--- config.mk ---
export PLATFORM = asap7
export DESIGN_NAME = raster_scheduler
export DESIGN_NICKNAME = d
export VERILOG_FILES = /design/src/rtl/raster_scheduler.sv
export SDC_FILE = /design/constraint.sdc
export NUM_CORES = 1
export LEC_CHECK = 0
export BUFFER_PORTS_ARGS = -buffer_cell BUFx2_ASAP7_75t_R
export CORE_MARGIN = 3
export CORE_UTILIZATION = 25
export CORNER = WC
export CTS_CLUSTER_SIZE = 20
export DETAILED_ROUTE_END_ITERATION = 8
export PLACE_DENSITY = 0.47
export SLEW_MARGIN = 20
export SYNTH_ARGS = -nofsm -noshare
export SYNTH_HDL_FRONTEND = slang
export SYNTH_SLANG_ARGS = --single-unit
--- constraint.sdc ---
# times in ps, capacitances in fF
create_clock -name clk -period 570 [get_ports clk]
set_input_delay 114 -clock clk [delete_from_list [all_inputs] [get_ports clk]]
set_output_delay 114 -clock clk [all_outputs]
set_load 1 [all_outputs]
--- src/rtl/raster_scheduler.sv ---
// rtl/raster_scheduler.sv - triangle FIFO and issue scheduler feeding the rasterizer
module raster_scheduler #(
    parameter int COORD_W = 10,
    parameter int COLOR_W = 24,
    parameter int DEPTH   = 8,
    parameter int TIMEOUT = 4096,
    parameter int CNT_W   = 16
) (
    input  logic                   clk,
    input  logic                   n_rst,
    input  logic                   in_valid,
    output logic                   in_ready,
    input  logic [9*COORD_W-1:0]   in_tri,
    input  logic [COLOR_W-1:0]     in_color,
    input  logic                   frame_end,
    output logic                   r_start,
    output logic [9*COORD_W-1:0]   r_tri,
    output logic [COLOR_W-1:0]     r_color,
    output logic                   r_tri_ready,
    input  logic                   r_tri_read,
    input  logic                   r_done,
    output logic                   busy,
    output logic                   frame_done,
    output logic [CNT_W-1:0]       frame_count,
    output logic                   err
);
    localparam int TRI_W = 9 * COORD_W;
    localparam int AW    = (DEPTH > 1) ? $clog2(DEPTH) : 1;
    localparam int WD_W  = $clog2(TIMEOUT) + 1;
    localparam logic [AW:0]     FULL_CNT  = (AW + 1)'(DEPTH);
    localparam logic [WD_W-1:0] WDOG_LAST = WD_W'(TIMEOUT - 1);

    typedef enum logic [1:0] {
        IDLE  = 2'd0,
        ISSUE = 2'd1,
        RUN   = 2'd2
    } state_t;

    state_t             state;
    logic [TRI_W-1:0]   tri_mem   [DEPTH];
    logic [COLOR_W-1:0] color_mem [DEPTH];
    logic [AW-1:0]      wr_ptr;
    logic [AW-1:0]      rd_ptr;
    logic [AW:0]        count;
    logic [WD_W-1:0]    wdog;
    logic [CNT_W-1:0]   tri_cnt;
    logic               pend;
    logic               push;
    logic               pop;
    logic               empty;
    logic               frame_close;

    // Full blocks a push even when the head is popped in the same cycle.
    assign in_ready    = (count != FULL_CNT);
    assign empty       = (count == '0);
    assign push        = in_valid && in_ready;
    assign pop         = (state == ISSUE) && r_tri_read;
    assign busy        = (state != IDLE) || !empty;
    // A push this cycle still belongs to the pending frame, so it holds the close off.
    assign frame_close = pend && (state == IDLE) && empty && !push;

    // FIFO storage; contents need no reset because count gates every read.
    always_ff @(posedge clk) begin
        if (push) begin
            tri_mem[wr_ptr]   <= in_tri;
            color_mem[wr_ptr] <= in_color;
        end
    end

    // FIFO pointers and occupancy; pointers wrap naturally at DEPTH.
    always_ff @(posedge clk) begin
        if (n_rst) begin
            wr_ptr <= '0;
            rd_ptr <= '0;
            count  <= '0;
        end else begin
            if (push) wr_ptr <= wr_ptr + 1'b1;
            if (pop)  rd_ptr <= rd_ptr + 1'b1;
            case ({push, pop})
                2'b10:   count <= count + 1'b1;
                2'b01:   count <= count - 1'b1;
                default: count <= count;
            endcase
        end
    end

    // Issue FSM: load head in IDLE, offer it in ISSUE, wait for done or watchdog in RUN.
    always_ff @(posedge clk) begin
        if (n_rst) begin
            state       <= IDLE;
            r_start     <= 1'b0;
            r_tri_ready <= 1'b0;
            r_tri       <= '0;
            r_color     <= '0;
            wdog        <= '0;
            err         <= 1'b0;
        end else begin
            case (state)
                IDLE: begin
                    if (!empty) begin
                        r_tri       <= tri_mem[rd_ptr];
                        r_color     <= color_mem[rd_ptr];
                        r_start     <= 1'b1;
                        r_tri_ready <= 1'b1;
                        state       <= ISSUE;
                    end
                end
                ISSUE: begin
                    r_start <= 1'b0;
                    if (r_tri_read) begin
                        r_tri_ready <= 1'b0;
                        wdog        <= '0;
                        state       <= RUN;
                    end
                end
                RUN: begin
                    if (r_done) begin
                        state <= IDLE;
                    end else if (wdog == WDOG_LAST) begin
                        err   <= 1'b1;
                        state <= IDLE;
                    end else begin
                        wdog <= wdog + 1'b1;
                    end
                end
                default: begin
                    state       <= IDLE;
                    r_start     <= 1'b0;
                    r_tri_ready <= 1'b0;
                end
            endcase
        end
    end

    // Frame bookkeeping: count completed jobs, close the frame once the pipe drains.
    always_ff @(posedge clk) begin
        if (n_rst) begin
            pend        <= 1'b0;
            tri_cnt     <= '0;
            frame_done  <= 1'b0;
            frame_count <= '0;
        end else begin
            frame_done <= 1'b0;
            if (frame_close) begin
                frame_done  <= 1'b1;
                frame_count <= tri_cnt;
                tri_cnt     <= '0;
                pend        <= 1'b0;
            end else begin
                if (frame_end) pend <= 1'b1;
                if ((state == RUN) && r_done) tri_cnt <= tri_cnt + 1'b1;
            end
        end
    end

endmodule

==> results by group, run 1 <==
Outcome
  – Status: completed

Clocking
  – Clock tree buffer depth: 3
  – CTS Sinks: 1088
  – Num CTS Buffers: 70
  – CTS root buf: BUFx16f
  – # H-tree levels: 3
  – # Post-CTS Setup Buffers: 0
  – CTS tree: done
  – Hold_buf cts: 2
  – Worst-path clk slew: 20 ps
  – Clock latency at the later pin of the worst-skew pair: 136 ps
  – Post-CTS sizing: 0

Setup path
  – FF-to-FF path depth: 6
  – WP buf/inv: 1
  – Register-to-Register Setup Slack: 35 ps
  – Arrival @ worst endpoint: 638 ps
  – Setup crit start kind: flop
  – Critical path data required time: 673 ps
  – Crit-path slowest cell: DFFHQNx1
  – Worst setup path category: reg2reg
  – WP depth: 6
  – Endpoint class of the critical path: flop
  – Reg-to-reg startpoint: count[3]
  – Crit-path leading delay family: simple AND/OR/NAND/NOR gates
  – Crit path from: count[3]
  – Critical path, cell by cell: AND4x1 -> NAND2x2 -> AND3x2 -> NOR2x2 -> BUFx3 -> AO32x1
  – Crit-path max FO: 15
  – Critical Path Max Stage Delay: 109 ps

STA
  – RSZ-0062 raised after global routing: no
  – Final WS setup: 35.3 ps
  – Crit share post-route: 93.8%
  – Worst-Margin Slew: 221 ps
  – Setup violators final: 0
  – Final Hold Fails: 0
  – Max Clock Skew: 15.9 ps
  – Rel. slew slack: 31.0%
  – Crit path time final: 535 ps
  – Fmax: 1.87 GHz
  – Slew Viols, Final: 0
  – Setup tns final: 0 ps

Routing
  – Wire per inst: 2.74 um
  – Drt pass-1 iters: 5
  – Via count: 44900
  – Iter 0 DRT Violations: 1239
  – Antenna viol nets, final: 0
  – DRC violations left: 0
  – Post-Route WL: 16900 um
  – DR vias/cell: 7.28

Floorplanning
  – Die height: 58.6 um
  – Die area: 3440 um^2
  – Core area: 2740 um^2
  – Std cell rows: 193
  – IO Pins: 256
  – Die X: 58.6 um
  – Starting Density: 25.3%

Global route
  – Largest net degree at the start of global routing: 72
  – Grt total ovfl: 0
  – Overall routing resource usage: 5.73%
  – Vias in the first global route: 39900
  – First-pass GRT wire length: 24600 um

Run
  – Number of max-cap violations: 0

Power and ir drop
  – PD cells: 9720 nW/um^2
  – Leak: 9000 nW
  – IR drop worst, VDD: 0.00369 V

Yosys
  – Gate Count Post-Synth: 5522
  – Async SR Flop Fraction: 0%
  – Commonest cells post-synth: 1088 x DFFHQNx1, 926 x AO21x1, 920 x NOR2x1
  – Top FF cell, synth: DFFHQNx1
  – Top area cells in the synthesized netlist: DFFHQNx1 46%, AO21x1 12%, NOR2x1 12%, OA211x2 7.8%, NAND2x1 5.9%
  – Post-synth net total: 5643
  – Library cells used by synthesis: 36
  – Syn Area/Cell: 0.125 um^2
  – Number of synthesized register bits: 1088
  – Mapped cell area: 692 um^2
  – Count leader, synth: DFFHQNx1
  – Register area share after synthesis: 45.8%
  – Synth area leader: DFFHQNx1
  – Warnings, synthesis: 1
  – Post-synth top area share: 45.8%

Placed design
  – Pre-CTS setup slack: 33.2 ps
  – DP HPWL: 11300 um
  – # port buffers: 255
  – Gp weighted congestion: 0.534
  – Placed Area: 711 um^2

Layout
  – Share of cells above drive strength 1: 20.3%
  – Diodes inserted: 0
  – Fin nets: 5662
  – Final Cell Area: 749 um^2
  – Layout overhead on the synthesized area: 8.20%

Min path
  – HP Class: in2reg
  – Hold Path Stages: 2
  – Hold Startpoint: n_rst
[final cells by class]
class,count,area [um^2]
tap,581,16.9
multi-input combinational,3276,307
clock buffer,109,35.9
sequential,1088,317
fill,12000,1990
clock inverter,12,1.97
inverter,620,27.2
timing repair buffer,485,42.4
[final timing paths]
| kind | endpoint |
|---|---|
| worst min register to register | frame_count[0] |
| worst max-delay path | r_tri[40] |
| worst min-delay path | state[1] |
| worst max register to register | r_tri[40] |
[routing by layer]
| metal | up-vias | wire, um | GRT usage (%) | part of all wire [%] |
|---|---|---|---|---|
| M7 | - | 0 | 0 | 0 |
| M4 | 263 | 1120 | 1.55 | 6.6 |
| M6 | 0 | 0 | 0 | 0 |
| M3 | 1574 | 7450 | 10.7 | 44 |
| M5 | 0 | 622 | 1.59 | 3.7 |
| M2 | 25000 | 7740 | 14.2 | 46 |
| M1 | 18100 | - | - | - |
[through the flow]
stage | power (mW) | util, % | hold WS, ps | cells
global route | 7.56 | 27.4 | 13.2 | 6171
CTS | 7.35 | 27.4 | 1.58 | 6171
detailed placement | 5.59 | 26.0 | 77.9 | 6048
finish | 7.28 | 27.4 | 26.6 | 6171
floorplan | 5.25 | - | 74.8 | 5522
global placement | 5.58 | 25.9 | 77.7 | 6046
[power breakdown]
group	internal, mW	switching, mW	total, mW
clock network	1.11	0.666	1.77
logic	1.20	0.984	2.19
registers	2.90	0.409	3.32
total	5.21	2.06	7.28
[worst reg2reg max path, delay by kind of cell (launching register included)]
kind	cells	stage delay [ps]
AO/OA/AOI/OAI	1	65
AND/OR/NAND/NOR	4	231
flip-flops	1	109
buffers and inverters	1	98
[sequential cells by signal, summed over array words and instances, names as in the netlist]
name         cells
rd_ptr           3
r_color         24
wdog            13
frame_done       1
r_tri_ready      1
tri_cnt         16
r_start          1
frame_count     16
pend             1
color_mem      192
state            2
tri_mem        720
count            4
err              1
wr_ptr           3
r_tri           90
[cells in the final DEF (no fill, tap or decap), types with 7 or more instances in the layout]
cell type	synthesis	final
AND2x2	18	18
BUFx4f	0	10
XNOR2x2	7	7
BUFx10	0	9
AO21x1	926	926
OAI22x1	16	16
BUFx16f	0	10
OA211x2	463	463
BUFx3	76	48
INVx1	619	617
BUFx2	459	358
OAI21x1	10	10
OR3x1	245	245
BUFx5	0	28
NOR2x1	920	920
AO32x1	118	118
AND4x1	8	8
DFFHQNx1	1088	1085
BUFx24	0	66
AND3x1	23	23
BUFx6f	3	64
OA21x2	15	15
NAND2x1	466	466
[cell families (layout without fill, tap and decap cells)]
group | Yosys count | count (layout) | share of synthesized area (%)
compound gates | 1555 | 1555 | 22.4
xor+xnor | 11 | 11 | 0.255
fa+ha+maj | 1 | 1 | 0.0295
buf+inv | 1158 | 1226 | 9.78
flops | 1088 | 1088 | 45.8
simple gates | 1709 | 1709 | 21.7
Power figures use the tool's default switching activity.
==> run 2, diff against run 1 <==
Settings changed: CORE_UTILIZATION 25 to 40, PLACE_DENSITY 0.47 to 0.56.
==> results by group, run 2 (same netlist as run 1, synthesis figures left out) <==
Min path
  – HP Class: in2reg (unchanged)
  – Hold Startpoint: in_tri[21] (was n_rst)

Layout
  – Share of cells above drive strength 1: 20.2% (was 20.3%)
  – Max reg flops: 720 (unchanged)
  – Non-filler cells in the finished layout: 5968 (was 6171)
  – Filler instances: 8476 (was 12000)
  – Diodes inserted: 0 (unchanged)
  – Commonest non-fill, non-tap cells in the layout: 1085 x DFFHQNx1, 926 x AO21x1, 920 x NOR2x1 (unchanged)
  – Final Cell Area: 729 um^2 (was 749 um^2)
  – Fin nets: 5670 (was 5662)
  – Layout overhead on the synthesized area: 5.37% (was 8.20%)
  – Biggest registers after layout: tri_mem: 720 flops, color_mem: 192 flops, r_tri: 90 flops (unchanged)
  – Commonest non-fill, non-tap cell in the layout: DFFHQNx1 (unchanged)
  – Largest Register: tri_mem (unchanged)

Power and ir drop
  – IR drop worst, VDD: 0.00335 V (was 0.00369 V)
  – Leak: 8580 nW (was 9000 nW)
  – Total power: 6.76 mW (was 7.28 mW)
  – PD cells: 9280 nW/um^2 (was 9720 nW/um^2)

STA
  – Slew Viols, Final: 0 (unchanged)
  – Crit path time final: 530 ps (was 535 ps)
  – Final Hold Fails: 0 (unchanged)
  – Setup violators final: 0 (unchanged)
  – Final WS setup: 39.7 ps (was 35.3 ps)
  – Fmax: 1.89 GHz (was 1.87 GHz)
  – Worst-Margin Slew: 227 ps (was 221 ps)
  – Rel. slew slack: 29.1% (was 31.0%)
  – Max Clock Skew: 14.6 ps (was 15.9 ps)
  – Crit share post-route: 93.0% (was 93.8%)
  – Setup tns final: 0 ps (unchanged)
  – RSZ-0062 raised after global routing: no (unchanged)

Clocking
  – Worst-path clk slew: 26 ps (was 20 ps)
  – CTS Sinks: 1088 (unchanged)
  – CTS tree: done (unchanged)
  – Clock latency at the later pin of the worst-skew pair: 150 ps (was 136 ps)
  – # Post-CTS Setup Buffers: 0 (unchanged)
  – CTS root buf: BUFx8 (was BUFx16f)
  – Clock tree buffer depth: 3 (unchanged)
  – # H-tree levels: 3 (unchanged)
  – Num CTS Buffers: 67 (was 70)

Routing
  – Post-Route WL: 15300 um (was 16900 um)
  – Drt pass-1 iters: 4 (was 5)
  – Wire per inst: 2.56 um (was 2.74 um)
  – Antenna viol nets, final: 0 (unchanged)
  – Via count: 45000 (was 44900)
  – DRC violations left: 0 (unchanged)
  – Iter 0 DRT Violations: 1025 (was 1239)
  – DR vias/cell: 7.55 (was 7.28)

Setup path
  – WP buf/inv: 2 (was 1)
  – Most used cell, CP: BUFx6f
  – Crit path from: count[1] (was count[3])
  – Critical path, cell by cell: NAND3x1 -> OA21x2 -> AND4x1 -> BUFx6f -> BUFx6f -> NOR2x1 -> AO21x1 (was AND4x1 -> NAND2x2 -> AND3x2 -> NOR2x2 -> BUFx3 -> AO32x1)
  – Critical Path Max Stage Delay: 103 ps (was 109 ps)
  – Register-to-Register Setup Slack: 40 ps (was 35 ps)
  – Setup crit start kind: flop (unchanged)
  – Arrival @ worst endpoint: 663 ps (was 638 ps)
  – Critical path data required time: 702 ps (was 673 ps)
  – Crit-path slowest cell: DFFHQNx1 (unchanged)
  – Endpoint class of the critical path: flop (unchanged)
  – Reg-to-reg startpoint: count[1] (was count[3])
  – Crit-path leading delay family: simple AND/OR/NAND/NOR gates (unchanged)
  – Crit-path max FO: 49 (was 15)
  – Worst setup path category: reg2reg (unchanged)

Placed design
  – Placed Area: 699 um^2 (was 711 um^2)
  – # port buffers: 255 (unchanged)
  – Pre-CTS setup slack: 62.4 ps (was 33.2 ps)
  – Placed Cells: 5800 (was 6048)
  – DP HPWL: 9910 um (was 11300 um)
  – Gp weighted congestion: 0.545 (was 0.534)

Global route
  – Vias in the first global route: 39000 (was 39900)
  – Grt total ovfl: 0 (unchanged)
  – Overall routing resource usage: 7.79% (was 5.73%)
  – First-pass GRT wire length: 22600 um (was 24600 um)
  – Largest net degree at the start of global routing: 85 (was 72)

Run
  – Number of max-cap violations: 0 (unchanged)

Outcome
  – Status: completed (unchanged)

Floorplanning
  – Std cell rows: 153 (was 193)
  – Die X: 47.6 um (was 58.6 um)
  – IO Pins: 256 (unchanged)
  – Core area: 1720 um^2 (was 2740 um^2)
  – Starting Density: 40.3% (was 25.3%)
  – Die height: 47.6 um (was 58.6 um)
  – Die area: 2270 um^2 (was 3440 um^2)
==> run 2: path summary, 6_finish.rpt <==
| kind | end | cells after the start |
|---|---|---|
| worst max-delay path | tri_mem[2][75] | 7 |
| worst min register to register | frame_count[1] | 1 |
| worst max register to register | tri_mem[2][75] | 7 |
| worst min-delay path | tri_mem[6][21] | 2 |
==> run 2: metrics by stage <==
step / utilization (%) / hold WS (ps)
floorplan: - / 74.8
global placement: 40.8 / 77.5
detailed placement: 40.8 / 77.6
CTS: 42.5 / 0.0505
global route: 42.5 / 0.191
finish: 42.5 / 13.4
==> run 2: repair_timing <==
| action | 4_1_cts | 5_1_grt |
|---|---|---|
| hold buffers | 63 | 0 |
| hold endpoints to repair | 331 | 0 |
| gates resized for setup | 0 | 0 |
==> run 2: area by class of cell <==
cell class / count / area (um^2) / area share (%)
clock buffer: 95 / 23.4 / 3.21
tap: 383 / 11.2 / 1.53
sequential: 1088 / 317 / 43.5
timing repair buffer: 496 / 41.2 / 5.65
clock inverter: 10 / 1.82 / 0.250
multi-input combinational: 3276 / 307 / 42.1
inverter: 620 / 27.2 / 3.73
==> run 2: worst register-to-register path: stages (launching register included) <==
cell and delay [ps]:
DFFHQNx1 103, NAND3x1 63, OA21x2 66, AND4x1 66, BUFx6f 42, BUFx6f 62, NOR2x1 74, AO21x1 39
==> run 2: where the power goes <==
group          switching [mW]  internal [mW]
logic                   0.957           1.18
clock network           0.628          0.675
registers               0.408           2.90
==> run 2: per-layer routing <==
layer | wire length [um] | track usage, % | vias up
M5 | 378 | 1.32 | 0
M6 | 0 | 0 | 0
M2 | 6780 | 19.3 | 25000
M3 | 6910 | 14.9 | 1717
M7 | 0 | 0 | -
M1 | - | - | 18100
M4 | 1240 | 2.40 | 264
